### src/rtl/router_input_port_if.sv
// Link-side bundle of one router ingress port: upstream flit/credit handshake
// plus the arbiter-facing request/grant signals.
interface router_input_port_if #(
    parameter int unsigned FLIT_W = 32,
    parameter int unsigned DEPTH  = 4
);
    localparam int unsigned OccW = $clog2(DEPTH) + 1;

    logic [FLIT_W-1:0] flit_in;
    logic              flit_valid_in;
    logic              credit_out;
    logic [2:0]        request_bundle;
    logic [FLIT_W-1:0] flit_out;
    logic              grant_in;
    logic [OccW-1:0]   occupancy;
    logic              overflow_err;

    // Upstream link and arbiter side.
    modport master (
        output flit_in, flit_valid_in, grant_in,
        input  credit_out, request_bundle, flit_out, occupancy, overflow_err
    );

    // The input port itself.
    modport slave (
        input  flit_in, flit_valid_in, grant_in,
        output credit_out, request_bundle, flit_out, occupancy, overflow_err
    );
endinterface

### src/rtl/router_input_port.sv
// Router ingress port: credit-controlled flit FIFO plus destination-hit
// computation for the head flit, presented to the arbiter as {hit_x, hit_y, request}.
module router_input_port #(
    parameter int unsigned X_LOCAL = 0,
    parameter int unsigned Y_LOCAL = 0,
    parameter int unsigned ADDR_W  = 2,
    parameter int unsigned FLIT_W  = 32,
    parameter int unsigned DEPTH   = 4
) (
    input logic               clk,
    input logic               reset,
    router_input_port_if.slave port
);
    localparam int unsigned PtrW = $clog2(DEPTH);
    localparam int unsigned CntW = PtrW + 1;

    logic [FLIT_W-1:0] mem_q [DEPTH];
    logic [PtrW-1:0]   wr_ptr_q, wr_ptr_d;
    logic [PtrW-1:0]   rd_ptr_q, rd_ptr_d;
    logic [CntW-1:0]   count_q, count_d;
    logic [FLIT_W-1:0] last_q, last_d;
    logic              credit_q;
    logic              ovf_q, ovf_d;

    logic              req;
    logic              full;
    logic              pop;
    logic              push;
    logic [FLIT_W-1:0] head;
    logic              hit_x;
    logic              hit_y;

    assign req  = (count_q != '0);
    assign full = (count_q == CntW'(DEPTH));
    // A grant on an empty port is ignored.
    assign pop  = port.grant_in & req;
    // A full FIFO still accepts a flit when the head leaves in the same cycle.
    assign push = port.flit_valid_in & (~full | pop);
    assign head = mem_q[rd_ptr_q];

    assign hit_x = req & (head[FLIT_W-1 -: ADDR_W] == ADDR_W'(X_LOCAL));
    assign hit_y = req & (head[FLIT_W-1-ADDR_W -: ADDR_W] == ADDR_W'(Y_LOCAL));

    // Next-state for pointers, count, held output flit and sticky overflow.
    always_comb begin
        wr_ptr_d = wr_ptr_q;
        rd_ptr_d = rd_ptr_q;
        count_d  = count_q;
        last_d   = last_q;
        ovf_d    = ovf_q;
        if (push) wr_ptr_d = wr_ptr_q + PtrW'(1);
        if (pop) begin
            rd_ptr_d = rd_ptr_q + PtrW'(1);
            last_d   = head;
        end
        case ({push, pop})
            2'b10:   count_d = count_q + CntW'(1);
            2'b01:   count_d = count_q - CntW'(1);
            default: count_d = count_q;
        endcase
        if (port.flit_valid_in && full && !pop) ovf_d = 1'b1;
    end

    // Control state with asynchronous active-low reset.
    always_ff @(posedge clk or negedge reset) begin
        if (!reset) begin
            wr_ptr_q <= '0;
            rd_ptr_q <= '0;
            count_q  <= '0;
            last_q   <= '0;
            credit_q <= 1'b0;
            ovf_q    <= 1'b0;
        end else begin
            wr_ptr_q <= wr_ptr_d;
            rd_ptr_q <= rd_ptr_d;
            count_q  <= count_d;
            last_q   <= last_d;
            credit_q <= pop;
            ovf_q    <= ovf_d;
        end
    end

    // Flit storage; contents are only meaningful while counted, so no reset.
    always_ff @(posedge clk) begin
        if (push) mem_q[wr_ptr_q] <= port.flit_in;
    end

    // When empty, flit_out shows the last popped flit (zero after reset).
    assign port.flit_out       = req ? head : last_q;
    assign port.request_bundle = {hit_x, hit_y, req};
    assign port.occupancy      = count_q;
    assign port.credit_out     = credit_q;
    assign port.overflow_err   = ovf_q;
endmodule
### src/flat_wrapper.sv
// flat-port wrapper written by rule: the top's interface ports become plain ports
module router_input_port_flat 
#(
    parameter int unsigned X_LOCAL = 0,
    parameter int unsigned Y_LOCAL = 0,
    parameter int unsigned ADDR_W  = 2,
    parameter int unsigned FLIT_W  = 32,
    parameter int unsigned DEPTH   = 4
)
  (clk, reset, port_flit_in, port_flit_valid_in, port_grant_in, port_credit_out, port_request_bundle, port_flit_out, port_occupancy, port_overflow_err);
  router_input_port_if #(.FLIT_W(FLIT_W), .DEPTH(DEPTH)) port_i ();
  input logic clk;
  input logic reset;
  input wire logic [$bits(port_i.flit_in)-1:0] port_flit_in;
  input wire logic [$bits(port_i.flit_valid_in)-1:0] port_flit_valid_in;
  input wire logic [$bits(port_i.grant_in)-1:0] port_grant_in;
  output wire logic [$bits(port_i.credit_out)-1:0] port_credit_out;
  output wire logic [$bits(port_i.request_bundle)-1:0] port_request_bundle;
  output wire logic [$bits(port_i.flit_out)-1:0] port_flit_out;
  output wire logic [$bits(port_i.occupancy)-1:0] port_occupancy;
  output wire logic [$bits(port_i.overflow_err)-1:0] port_overflow_err;
  assign port_i.flit_in = port_flit_in;
  assign port_i.flit_valid_in = port_flit_valid_in;
  assign port_i.grant_in = port_grant_in;
  assign port_credit_out = port_i.credit_out;
  assign port_request_bundle = port_i.request_bundle;
  assign port_flit_out = port_i.flit_out;
  assign port_occupancy = port_i.occupancy;
  assign port_overflow_err = port_i.overflow_err;
  router_input_port #(.X_LOCAL(X_LOCAL), .Y_LOCAL(Y_LOCAL), .ADDR_W(ADDR_W), .FLIT_W(FLIT_W), .DEPTH(DEPTH)) u_core (.clk(clk), .reset(reset), .port(port_i));
endmodule
### config.mk
export PLATFORM = asap7
export DESIGN_NAME = router_input_port_flat
export DESIGN_NICKNAME = d
export VERILOG_FILES = /design/src/rtl/router_input_port_if.sv /design/src/rtl/router_input_port.sv /design/src/flat_wrapper.sv
export SDC_FILE = /design/constraint.sdc
export NUM_CORES = 1
export LEC_CHECK = 0
export BUFFER_PORTS_ARGS = -buffer_cell BUFx2_ASAP7_75t_R
export CAP_MARGIN = 20
export CORE_MARGIN = 1
export CORE_UTILIZATION = 28
export CORNER = BC
export CTS_CLUSTER_SIZE = 28
export DETAILED_ROUTE_END_ITERATION = 10
export SYNTH_ARGS = -nofsm -noshare
export SYNTH_HDL_FRONTEND = slang
export SYNTH_SLANG_ARGS = --single-unit
### constraint.sdc
# times in ps, capacitances in fF
create_clock -name clk -period 210 [get_ports clk]
set_input_delay 31.5 -clock clk [delete_from_list [all_inputs] [get_ports clk]]
set_output_delay 31.5 -clock clk [all_outputs]
set_load 1 [all_outputs]
Word level (Yosys, flattened, before mapping)
Memory sizes are Yosys's and may differ from the RTL's.
Cells that the tools add are included.
{ "word_totals": {"latch_bits": 0, "ram_bits": 128, "output_inout_bits": 40, "rom_bits": 0, "word_cells": 31, "ff_bits": 41, "mem_count": 1} }
{ "op_classes": {"addsub": 4, "muxes": 4, "n_eq_ne": 3, "magnitude_cmp": 0, "div_mod_pow": 0, "bitwise": 6, "n_mul": 0, "n_reduce_logical": 7, "shifts": 0} }
{ "memory_table": {"columns": ["memory", "words", "word_bits", "rd", "rd_clocked_by_memory_dff", "wr", "line", "text"], "rows": [
  ["u_core.mem_q", 4, 32, 1, 0, 1, "router_input_port.sv:17", "logic [FLIT_W-1:0] mem_q [DEPTH];"]
]} }
{ "op_table": {"columns": ["cell", "count"], "rows": [
  ["32-bit 2-to-1 mux", 1],
  ["3-bit one-hot mux with 2 select lines", 1],
  ["2-bit by 1-bit adder with 2-bit output (second input constant)", 2],
  ["1-bit bitwise AND", 4],
  ["2-bit logical NOT", 2],
  ["3-bit by 1-bit adder with 3-bit output (second input constant)", 1],
  ["3-bit equality test (second input constant)", 1],
  ["3-bit nonzero test", 1],
  ["3-bit by 1-bit subtractor with 3-bit output (second input constant)", 1],
  ["2-bit by 1-bit equality test with 1-bit output (second input constant)", 1],
  ["2-bit equality test (second input constant)", 1],
  ["1-bit logical AND", 2],
  ["1-bit 2-to-1 mux", 2],
  ["2-bit nonzero test", 1],
  ["1-bit logical NOT", 1],
  ["1-bit inverter", 1],
  ["1-bit OR", 1]
]} }

Logic depth before layout (Yosys ltp)
Gate-level depths: netlist of run 1.
{ "depth": {"ltp_word": 6, "ltp_mapped": 8, "mapped_depth_nobuf": 5} }

Least setup slack after synthesis of run 1
Ideal clock, no wire load.
{ "synth_timing": {"kind": "register to output", "from": "register u_core.rd_ptr_q[1]", "to": "output port port_request_bundle[1]", "t_required_ps": 178.5, "arrival_time_ps": 164.8, "setup_slack_ps": 13.7, "stages_incl_launch_ff": 8, "path_buffers": 3, "path_cell_list": "DFFASRHQNx1 BUFx2 BUFx2 NAND2x1 OA21x2 AO21x1 NOR2x1 BUFx2"} }
{ "synth_between": {"elab_chain_cells": 3} }
{ "synth_rtl": {"columns": ["item", "line", "text"], "rows": [
  ["start: declaration", "router_input_port.sv:19", "logic [PtrW-1:0] rd_ptr_q, rd_ptr_d;"],
  ["start signal: assignment", "router_input_port.sv:75", "rd_ptr_q <= rd_ptr_d;"],
  ["memory read 4 x 32 bit", null, null],
  ["2-bit logical NOT", "router_input_port.sv:42", "assign hit_y = req & (head[FLIT_W-1-ADDR_W -: ADDR_W] == ADDR_W'(Y_LOCAL));"],
  ["1-bit bitwise AND", "router_input_port.sv:42", null],
  ["end: declaration", "flat_wrapper.sv:18", "output wire logic [$bits(port_i.request_bundle)-1:0] port_request_bundle;"]
]} }
No other way between the ends.

Worst setup path after layout of run 1
{ "layout_timing": {"from": "register u_core.rd_ptr_q[1]", "to": "output port port_flit_out[9]"} }
{ "layout_between": {"elab_chain_cells": 2} }
{ "layout_rtl": {"columns": ["item", "line", "text"], "rows": [
  ["memory read 4 x 32 bit", null, null],
  ["32-bit 2-to-1 mux", "router_input_port.sv:89", "assign port.flit_out = req ? head : last_q;"],
  ["end: declaration", "flat_wrapper.sv:19", "output wire logic [$bits(port_i.flit_out)-1:0] port_flit_out;"]
]} }
No other way between the ends.

==> results of run 1 <==
-- synthesized netlist by cell type --
library cell	n
AO21x1	142
NAND2x1	130
DFFHQNx1	128
INVx1	108
AND3x1	101
OA21x2	96
BUFx2	47
DFFASRHQNx1	41
OA211x2	38
NOR2x1	34
AO21x2	19
BUFx3	14
BUFx6f	13
OR3x1	10
XNOR2x2	4
BUFx4f	2
NAND2x2	2
AND2x2	1
INVx2	1
INVx4	1
OR2x6	1
OR4x1	1
TIEHIx1	1
XNOR2x1	1
XOR2x2	1
-- power groups by stage --
stage	sequential, mW	combinational, mW	clock [mW]
after floorplan	2.67	3.41	0
after global placement	2.70	4.08	0
after detailed placement	2.70	4.09	0
after CTS	2.66	4.33	1.16
after global routing	2.69	4.54	1.19
final	2.66	4.33	1.14
-- sequential cells by signal (all words and copies together) (netlist names) --
name,count
u_core.last_q,32
u_core.port.occupancy,3
u_core.mem_q,128
u_core.rd_ptr_q,2
u_core.wr_ptr_q,2
u_core.port.credit_out,1
u_core.port.overflow_err,1
-- layer usage --
metal  up-vias  wire, µm  global-route usage [%]
M5           0        76                    1.88
M1        3404         -                       -
M4          71       180                    1.90
M6           0         0                       0
M7           -         0                       0
M3         320      1220                    12.0
M2        4600      1180                    15.3
-- kinds of logic (layout without fill, tap and decap cells) --
logic type             after synthesis  in the layout  share of synthesized area, %
AND/OR/NAND/NOR                    280            280                          20.8
XOR/XNOR                             6              6                         0.822
other                                1             41                        0.0368
buffers and inverters              186            342                          9.80
AO/OA/AOI/OAI                      295            295                          24.1
flip-flops                         169            169                          44.5
-- layout make-up --
type                       instances  area [µm²]
clock buffer                      19        3.92
clock inverter                    13        2.60
fill                            2022         280
inverter                         110        4.91
multi-input combinational        581        54.6
sequential                       169        52.9
tap                              152        4.43
tie                               41        1.79
timing repair buffer             200        17.3
-- final timing paths --
check	startpoint	endpoint	slack, ps	cells past startpoint
setup reg to reg	u_core.port.occupancy[0]	u_core.mem_q[3][25]	7	6
min in group asynchronous	reset	u_core.last_q[9]	4	2
hold reg to reg	u_core.port.overflow_err	u_core.port.overflow_err	40	1
max in group asynchronous	reset	u_core.port.credit_out	169	2
setup / recovery	u_core.rd_ptr_q[1]	port_flit_out[9]	-65	7
hold / removal	port_flit_in[11]	u_core.mem_q[2][11]	3	4
-- timing repair --
action	CTS	global route
gates cloned	5	1
gates resized for setup	33	8
pin swaps	1	1
endpoints found under the hold margin	139	3
hold buffers	66	3
setup buffers	5	3
setup endpoints to repair	35	37
-- worst min-delay path, stage by stage --
cell and delay [ps]:
BUFx2 10, BUFx2 15, AND3x1 12, AO21x1 12
==> out/results.txt, run 1 <==
For the total power consumption of the routed design, the log shows 8.13 mW. Counting tap cells, the placed design contains a total of 1170 instances. The most numerous cell type found on the critical path is BUFx6f. Between clock sinks in the finished design, the worst skew comes to 4.79 ps. The tool flagged a number of max-cap violations equal to 0. In this run the deepest clock path goes through 2 buffers. After synthesis, the largest area contributor takes up 31.4% of total cell area.

The number of vias per cell after detailed routing works out to 6.53. Per report_power, the clock group accounts for 14.0% of the total. The cell family contributing the most delay on the critical path is compound AO/OA/AOI/OAI gates. The routability-driven placement congestion ratio was 0.533. Total power per unit cell area: 57100 nW/µm².

The internal power summed over all cells came out at 5.22 mW. The run gives 1 as the total of warnings raised by yosys. After detailed routing, the number of remaining DRC violations is 0. Once the floorplan was initialized, standard cells occupied 28.1% of the core. In this run the tightest slew margin relative to its limit is 51.9%. The logs give 4.09 mm for the first-pass GRT wire length and 44.5% for the share of synthesized area occupied by flip-flops and latches. The buffering stage count on the worst path with inverters included was 3; the final-report max-slew violation count was 0. I/O pin total: 76. Input and output buffers added on the ports amount to 75.

The library cell used most frequently in the layout, excluding fill and tap cells, is AO21x1. For this run, the number of standard cells in the final layout without fillers is 1285. Fraction of layout cells with a size suffix above 1: 35.8%. The distinct cell type count of the synthesized netlist came out at 25.

Dividing the synthesized area by the synthesized cell count gives 0.127 µm². The checks that failed: negative setup slack. The tree built by TritonCTS fans out to 169 sinks.

The die height is 22.6 µm. For the worst-skew pair, the clock arrives at the later sink with an insertion delay of 67 ps. The peak fanout along the critical path is 14.

For this design the total switching power over the nets is 2.91 mW. Subtracting the final worst setup slack from the clock period gives 275 ps. The clock-pin slew reported for the worst setup and hold paths after clock tree synthesis was 15 ps. The final antenna-violating net count is 0, and the count of endpoints failing setup in the final report is 34. On the worst path, the slowest cell contributes a delay of 51 ps.

The tools report the final cell utilization of the core as 33.7%. The worst setup path is launched from a flip-flop. Clock tree synthesis inserted a total of 17 buffers. The path class of the tightest hold or removal check is input port to flip-flop. For the number of detailed-route iterations in the first pass, the log shows 4.

The total die area is 511 µm², and the final worst-path setup slack is -64.9 ps. Walking the worst path, the cells encountered are BUFx6f > BUFx6f > NAND2x1 > OA211x2 > AO21x1 > OA21x2 > BUFx2. The H-tree was split into 4 levels. Setup repair after global routing could not meet its margin everywhere.

The run gives 937 as the synthesized instance count. The share of power burned in combinational logic was 53.2%; the part of the cycle the worst path needs was 131%. After floorplanning, the core was divided into 76 placement rows. The average wire per standard cell is 2.07 µm, and the leakage dissipation is 82.7 nW.

The logs give 32.7% for the sequential share of power and 42 for the pin count of the biggest net entering global routing. Cell with the largest stage delay on the worst path: DFFASRHQNx1. VDD sags by at most 13100 µV. The number of DRC markers after the initial detailed-route iteration is 151, and the number of inserted diodes is 0. In the layout the commonest cells are 139 x AO21x1, 128 x DFFHQNx1, 127 x NAND2x1, 125 x BUFx2, 105 x INVx1. Final total negative setup slack: -2105 ps.

Summing every instance area after synthesis gives 119 µm². Hold is met by 2.80 ps. The flow ran to the end, but the final reports show violations.

The switching share of power came out at 35.8%. OpenSTA, run right after detailed placement, puts the worst setup slack at 1.09 ps. Detailed placement ended at an HPWL of 1.76 mm.

The via count of the first global-routing pass is 7616, and the post-detailed-placement cell area is 128 µm². Relative to the synthesized area, the layout overhead comes to 19.9%. The critical path endpoint category was an output pin. The critical path in this run is classified as flip-flop to output pin. TritonCTS built the clock tree. For the peak clock frequency supported by timing, the log shows 3640 MHz.

DFFHQNx1 takes more of the synthesized area than any other cell. Across all layers, the routed design uses 8395 vias. For this run, the post-layout net count is 1156. After synthesis, the cell types taking the most area are DFFHQNx1 31%, DFFASRHQNx1 13%, AO21x1 10%. For the cell area after layout, the log shows 142 µm². After global routing the overflow that remains totals 0. For the number of hold-slack violations in the final timing report, the log shows 0. For the required time of the worst setup path, the log shows 179 ps. The floorplan step set the die width to 22.6 µm. The run gives 422 µm² as the core box area.

For the pin with the worst max-slew slack, the measured transition is 154 ps. The logs give 6.35% for the overall global routing resource usage and 2.66 mm for the overall routed net length. The number of register bits inferred by synthesis was 169; the arrival time of the worst setup path was 243 ps. The clock root buffer was BUFx4.
Note: power is estimated with default switching activity, not from simulation.
==> run 2, diff against run 1 <==
Settings changed: CTS_BUF_LIST set to BUFx8_ASAP7_75t_R.
==> run 2 against run 1 <==
  * Worst setup slack improved by 13 ps
  * Sequential power barely moved
  * Critical path type unchanged
  * Design area fell by 2.7%
  * The flow still finishes with violations (negative setup slack)
  * Sequential cell count did not move
==> out/results.txt, run 2 (synthesis gave the netlist of run 1 again) <==
The critical setup path kind was flip-flop to output pin. Fraction of layout cells with a size suffix above 1: 33.2%. The tools report the leakage dissipation as 79.7 nW.

The tools report the pin count of the biggest net entering global routing as 42. The final-report max-slew violation count is 0. The critical path's most frequent cell was BUFx6f. Across all layers, the routed design uses 8298 vias.

Global routing used 6.23% of the available tracks across all layers. For the total die area, the log shows 511 µm². Overall power consumption after layout is estimated at 7.94 mW. The library cell used most frequently in the layout, excluding fill and tap cells, is AO21x1. Count of buffers inserted at the top-level ports: 75. The worst path needs 261 ps of the cycle, external delays included. The worst clock skew on the final layout is 3.81 ps, and the post-route DRC violation count is 0. The HPWL after detailed placement is 1.76 mm.

The register with the most flip-flops in the layout has 128 of them. The repair_antennas step left the layout with diodes totalling 0. After detailed routing, the average wire length per cell comes to 2.09 µm. Measured on the finished design, the core utilization comes to 32.9%. The tree is rooted in a BUFx8. In this run the vertical extent of the chip is 22.6 µm. The flow ran to the end, but the final reports show violations. The count of nets after finishing came out at 1115. The tools report the startpoint type of the worst setup path as a flip-flop. In this run the standard cell core region covers 422 µm².

For this block, the initial DRC count from the detailed router was 151. The run gives 52.4% as the worst slew slack as a fraction of its limit. The clock-pin slew reported for the worst setup and hold paths after clock tree synthesis came out at 15 ps.

The final antenna-violating net count is 0. TritonCTS built the clock tree. Row generation in the floorplan step produced 76 rows. The cell with the largest stage delay on the worst path is DFFASRHQNx1. The number of clock sinks was 169; the deepest level of the CTS H-tree was 4. The number of hold-slack violations in the final timing report was 0; the M2 layer wirelength in the final routing was 1.14 mm. For the peak clock frequency supported by timing, the log shows 3830 MHz. For the sequential share of power, the log shows 33.6%. Leaving out fill and tap cells, the most frequent cells in the layout are 139 x AO21x1, 128 x DFFHQNx1, 127 x NAND2x1, 107 x INVx1, 100 x AND3x1. The count of endpoints failing setup in the final report is 34. The analysis attributes to net switching a power of 2.88 mW. Routability-driven placement finished with a final weighted congestion of 0.533. The share of total power in the clock network came out at 12.4%. The path class of the tightest hold or removal check is input port to async pin. Max-cap violations in this run came to 0. The CTS buffer count came out at 17. The final worst-path setup slack is -51.4 ps.

Summing all non-filler instances in the final layout gives an area of 139 µm². The run gives 128 µm² as the post-detailed-placement cell area. Measured along the x axis, the die boundary spans 22.6 µm. The first global-routing pass estimated 4.01 mm of wire. In this run, the combinational gates consume 54.0% of the power.

The signal on the critical path passes through BUFx6f > BUFx6f > NAND2x1 > OA211x2 > AO21x1 > OA21x2 > BUFx2. The tightest hold path in the finished design has a slack of 7.26 ps. The top register by number of flip-flops is u_core.mem_q.

76 I/O pins were placed. The overall routed net length was 2.60 mm. The worst setup path is captured at an output pin. Setup repair after global routing could not meet its margin everywhere. Across the VDD grid, the largest voltage drop is 11000 µV. The part of the cycle the worst path needs is 124%, and the via count of the first global-routing pass is 7464. The clock latency of the later-clocked register in the worst-skew pair was 51 ps. The area growth from synthesis to layout is 16.7%. For this design the ratio of total power to cell area is 57200 nW/µm².

Of the total power, the share spent switching nets is 36.3%. Data on the critical path is required at its endpoint by 179 ps. Summed over all nets, wire length on M4 after detailed routing comes to 201 µm. Of all nets on the critical path, the largest fanout is 14. The arrival time of the worst setup path came out at 230 ps. In the routed layout, each cell is associated on average with a via count of 6.67. Once the floorplan was initialized, standard cells occupied 28.1% of the core. The largest stage delay on the critical path was 51 ps. The run gives 0 as the remaining global-route overflow.

At the pin with the least slew margin, the transition time is 152 ps. For the worst setup slack after placement, the log shows 1.09 ps. The checks that failed: negative setup slack. The number of detailed-route iterations in the first pass came out at 4. Internal power comes to 5.05 mW. The worst reg-to-reg path cell count is 5, and the wire length on M3 is 1.19 mm.

The maximum buffer depth of the clock tree is 2.
run 2: changes by cell type in the layout (fill, tap and decap cells not counted):
cell and delta:
BUFx2 -36, BUFx8 +18, BUFx10 -16, BUFx3 -5, INVx1 +2, INVx2 -2, BUFx24 -1, BUFx4 -1
BUFx4f -1, INVx4 +1
run 2: area by class of cell:
cell class / instances / area, µm²
Inverter: 110 / 4.88
Clock inverter: 14 / 2.68
Tie cell: 41 / 1.79
Timing Repair Buffer: 159 / 14.3
Sequential cell: 169 / 52.9
Fill cell: 2018 / 283
Multi-Input combinational cell: 581 / 54.6
Clock buffer: 18 / 3.15
Tap cell: 152 / 4.43
run 2: power groups by stage:
stage | Clock (mW) | Combinational (mW) | Sequential (mW)
detailed placement | 0 | 4.09 | 2.70
global route | 1.04 | 4.50 | 2.70
finish | 0.986 | 4.29 | 2.66
CTS | 1.00 | 4.30 | 2.66
global placement | 0 | 4.08 | 2.70
floorplan | 0 | 3.41 | 2.67
run 2: through the flow:
stage                     instances  TNS [ps]
final                          1244     -1627
after global routing           1244     -1907
after CTS                      1243     -1676
after detailed placement       1170         0
after global placement         1170         0
after floorplan                 977         0
run 2: path summary, 6_finish.rpt:
check	slack [ps]	end	startpoint
setup / recovery	-51	port_flit_out[9]	u_core.rd_ptr_q[1]
hold / removal	7	u_core.last_q[9]	reset
setup reg to reg	8	u_core.mem_q[1][18]	u_core.port.occupancy[0]
hold reg to reg	40	u_core.port.overflow_err	u_core.port.overflow_err
max in group asynchronous	169	u_core.port.credit_out	reset
min in group clk	9	u_core.mem_q[0][25]	port_flit_in[25]
run 2: per-layer routing:
metal / GRT usage [%] / vias up / share of wire (%)
M1: - / 3322 / -
M2: 15.0 / 4539 / 44
M3: 11.7 / 353 / 46
M4: 1.91 / 84 / 7.7
M5: 1.89 / 0 / 2.9
M6: 0 / 0 / 0
M7: 0 / - / 0
run 2: timing repair:
action | CTS | global route
hold buffers | 32 | 0
gates resized for setup | 32 | 6
endpoints found under the hold margin | 32 | 0
setup buffers | 4 | 0
endpoints found under the setup margin | 34 | 35
pin swaps | 1 | 0
cloned | 5 | 1
run 2: critical path, delay by kind of cell, from the launching register on:
kind | cells | cell delay (ps)
AO/OA/AOI/OAI | 3 | 62
buffers and inverters | 3 | 54
flip-flops | 1 | 51
AND/OR/NAND/NOR | 1 | 7
==> run 3, diff against run 2 <==
Settings changed: ABC_AREA set to 1, ABC_CLOCK_PERIOD_IN_PS set to 210.
==> run 3 against run 2 <==
  * The run still ends with negative setup slack unresolved
  * First-iteration DRC count fell by 2.6%
  * Combinational power rose by 2%
  * Synthesized area fell by 2.0%
  * Register-to-register slack improved by 7 ps
  * Sequential share of layout area fell by 0.28 points
  * Core utilization rose by 1.0 points
  * Non-clock buffer count rose by 12
  * Final cell count fell by 4.7%
  * Count of clock-buffer cells in the layout did not move
  * Global-route usage fell by 0.44 points
  * Synthesized cell count fell by 8.6%
  * Critical endpoint is now port_flit_out[0]
==> out/results.txt, run 3 <==
The fraction of layout cells with a size suffix above 1 was 28.7%; the arrival time of the worst setup path was 220 ps. TritonCTS created 17 clock buffers. The final reports fail on negative setup slack. Setup repair after global routing could not meet its margin everywhere.

After detailed routing, the average wire length per cell comes to 2.04 µm. The run gives 3.46 ps as the final hold slack. Port buffering added 75 buffers. The clock tree synthesis step divided the H-tree into 4 levels.

The commonest cells after synthesis are 141 x AO21x1, 135 x NOR2x1, 128 x DFFHQNx1. Number of DRC markers after the initial detailed-route iteration: 147. The clock-pin slew reported for the worst setup and hold paths after clock tree synthesis is 16 ps.

The logs give 78.6% for the worst slew slack as a fraction of its limit and 0.534 for the routability-driven placement congestion ratio. The run gives 10.1% as the M3 demand-to-capacity share in global routing. The clock root buffer is BUFx8. At the pin with the least slew margin, the transition time is 68.4 ps. Once layout is complete, the cells apart from fillers number 1185. The number of antenna diodes in the final layout is 0. Summed over all layers, the routed wires come to 2.42 mm.

Across all layers, the routed design uses 7701 vias. Along the worst path, the maximum fanout reaches 13. The run gives 76 as the I/O pin total. Setup total negative slack on the finished layout was measured at -1242 ps.

For this design, the sink count on the clock tree is 169. The slowest stage of the critical path is the DFFASRHQNx1 cell. OpenSTA, run right after detailed placement, puts the worst setup slack at 12.4 ps.

The number of hold-slack violations in the final timing report was 0; the reported max-cap violation count was 0. The library cell used most frequently in the layout, excluding fill and tap cells, is AO21x1. The share of the Yosys chip area taken by registers is 45.4%. The tools report the final-report max-slew violation count as 0. The tools report the half-perimeter wire length of the detailed placement result as 1.63 mm. Number of vias per cell after detailed routing: 6.50.

The initial core utilization is 28.2%. After synthesis, the mean cell area works out to 0.136 µm². Top cell type by total area after synthesis: DFFHQNx1. The M4 track utilization from global routing was 1.88%. After floorplanning, the core was divided into 75 placement rows.

Global routing consumed, on the M2 layer, 14.8% of the routing resources. Entering global routing, the biggest net connects 33 pins. The die covers 501 µm². Counting I/O delays and the setup requirement, the final critical path takes 251 ps.

In the final design database the tool counted 1058 nets. Ranked by total cell area, the synthesized netlist is headed by DFFHQNx1 32%, DFFASRHQNx1 13%, AO21x1 11%. The most common cell in the synthesized netlist is AO21x1. The worst clock skew on the final layout was 4.03 ps; the horizontal die dimension was 22.4 µm. The total of warnings raised by yosys came out at 1.

In this run the static leakage power is 77.6 nW. The core region is 412 µm². For the worst-skew pair, the clock arrives at the later sink with an insertion delay of 51 ps.

STA classifies the critical path startpoint as a flip-flop. The largest single stage delay on the critical path is 49 ps. The cell area after layout is 140 µm². After detailed placement, the total cell area comes to 127 µm². In this run, distinct cell masters in the synthesized netlist total 24. Leaving out fill and tap cells, the most frequent cells in the layout are 141 x AO21x1, 130 x NOR2x1, 128 x DFFHQNx1, 77 x BUFx2, 75 x OAI21x1. Synthesis inferred 169 register bits. Among cell families on the critical path, the largest total delay comes from buffers and inverters. The via count of the first global-routing pass was 6909; the post-route DRC violation count was 0. The synthesized netlist occupies a cell area of 116 µm². The critical path endpoint category was an output pin.

For the required time of the worst setup path, the log shows 179 ps. The critical path goes through INVx2 > BUFx6f > BUFx12f > AO21x1 > AO21x1 > AND2x2 > AOI21x1 > BUFx3. Of the post-synthesis cell area, the dominant cell type holds 32.1%. The critical path's most frequent cell is AO21x1. The number of detailed-route iterations in the first pass came out at 4. TritonCTS built the clock tree. The flow ran to the end, but the final reports show violations. The part of the cycle the worst path needs came out at 120%. Area added between synthesis and finish: 20.0%. The most utilized layer in the global route result is M2. The final antenna-violating net count is 0, and the overall global routing resource usage is 5.79%.

No sink is reached through more buffers than the 2 on the longest clock path. The fraction of registers with async set/reset is 24.3%. First-pass GRT wire length: 3.71 mm. The final worst-path setup slack came out at -41.5 ps. By startpoint and endpoint, the worst setup path is classified as flip-flop to output pin. The flip-flop count of the largest register after layout works out to 128.

The buffering stage count on the worst path with inverters included is 4, and the total power per unit cell area is 57800 nW/µm². The top register by number of flip-flops was u_core.mem_q. The class of the worst hold path was input port to flip-flop. The main flop type after synthesis is DFFHQNx1. Die height: 22.4 µm. The tools report the peak clock frequency supported by timing as 3980 MHz.

IR analysis of the VDD net gives a maximum drop of 12700 µV. Synthesis produced a netlist whose cell count is 856. The count of endpoints failing setup in the final report was 35. Once placement completed, the tool counted placed cells totaling 1094. Remaining global-route overflow: 0.
## run 3: cell types whose count changed in the layout (fill, tap and decap cells not counted), moves of 23 or more
cell     before  now
AOI21x1       0   59
AND3x1      100    2
OA211x2      38    0
AND2x2        1   24
INVx1       107   41
NOR2x1       34  130
OA21x2       96    4
NAND2x1     127   73
OAI21x1       0   75
## run 3: cell type report
cell class                 instances  area, µm²
clock buffer                      18       3.15
inverter                          43       1.91
tie                               41       1.79
timing repair buffer             171       16.6
multi-input combinational        579       57.0
tap                              150       4.37
fill                            1921        273
clock inverter                    14       2.06
sequential                       169       52.9
## run 3: metrics by stage
step	util, %	total power, mW
final	33.9	8.08
after global routing	33.9	8.38
after CTS	33.3	7.88
after detailed placement	30.9	6.67
after global placement	30.9	6.64
after floorplan	-	5.92
## run 3: worst paths after layout
check	end	slack, ps	cells after the start	startpoint
max in group asynchronous	u_core.last_q[18]	153	4	reset
min in group asynchronous	u_core.last_q[10]	8	3	reset
max	port_flit_out[0]	-41	8	u_core.rd_ptr_q[1]
max reg2reg	u_core.mem_q[1][6]	15	7	u_core.port.occupancy[0]
min	u_core.mem_q[2][17]	3	3	port_flit_in[17]
min reg2reg	u_core.mem_q[2][23]	34	1	u_core.mem_q[2][23]
## run 3: report_power, final
group          leakage [nW]  total [mW]  switching (mW)  internal, mW
registers              24.9        2.76           0.427          2.34
logic                  48.9        4.37            2.09          2.28
clock network          3.86       0.947           0.509         0.438
total                  77.6        8.08            3.03          5.05
## run 3: logic make-up (layout without fill, tap and decap cells)
kind of cell	Yosys count	count (layout)	synth area share, %
AO/OA/AOI/OAI	324	324	28.5
AND/OR/NAND/NOR	249	249	19.0
flip-flops	169	169	45.4
buffers and inverters	107	246	6.25
XOR/XNOR	6	6	0.826
other	1	41	0.0376
## run 3: worst min-delay path: stages
cell,delay (ps)
BUFx2,15
NAND2x1,12
OAI21x1,6
## run 3: routing by layer
metal / routed length (µm) / part of all wire, %
M5: 62 / 2.6
M4: 178 / 7.4
M6: 0 / 0
M2: 1110 / 46
M7: 0 / 0
M3: 1070 / 44
## run 3: timing repair
| action | CTS | global route |
|---|---|---|
| hold endpoints to repair | 118 | 0 |
| hold buffers | 33 | 0 |
| setup buffers | 6 | 13 |
| gates resized for setup | 47 | 24 |
| setup endpoints to repair | 35 | 35 |
| pin swaps | 23 | 11 |
| cloned | 2 | 5 |
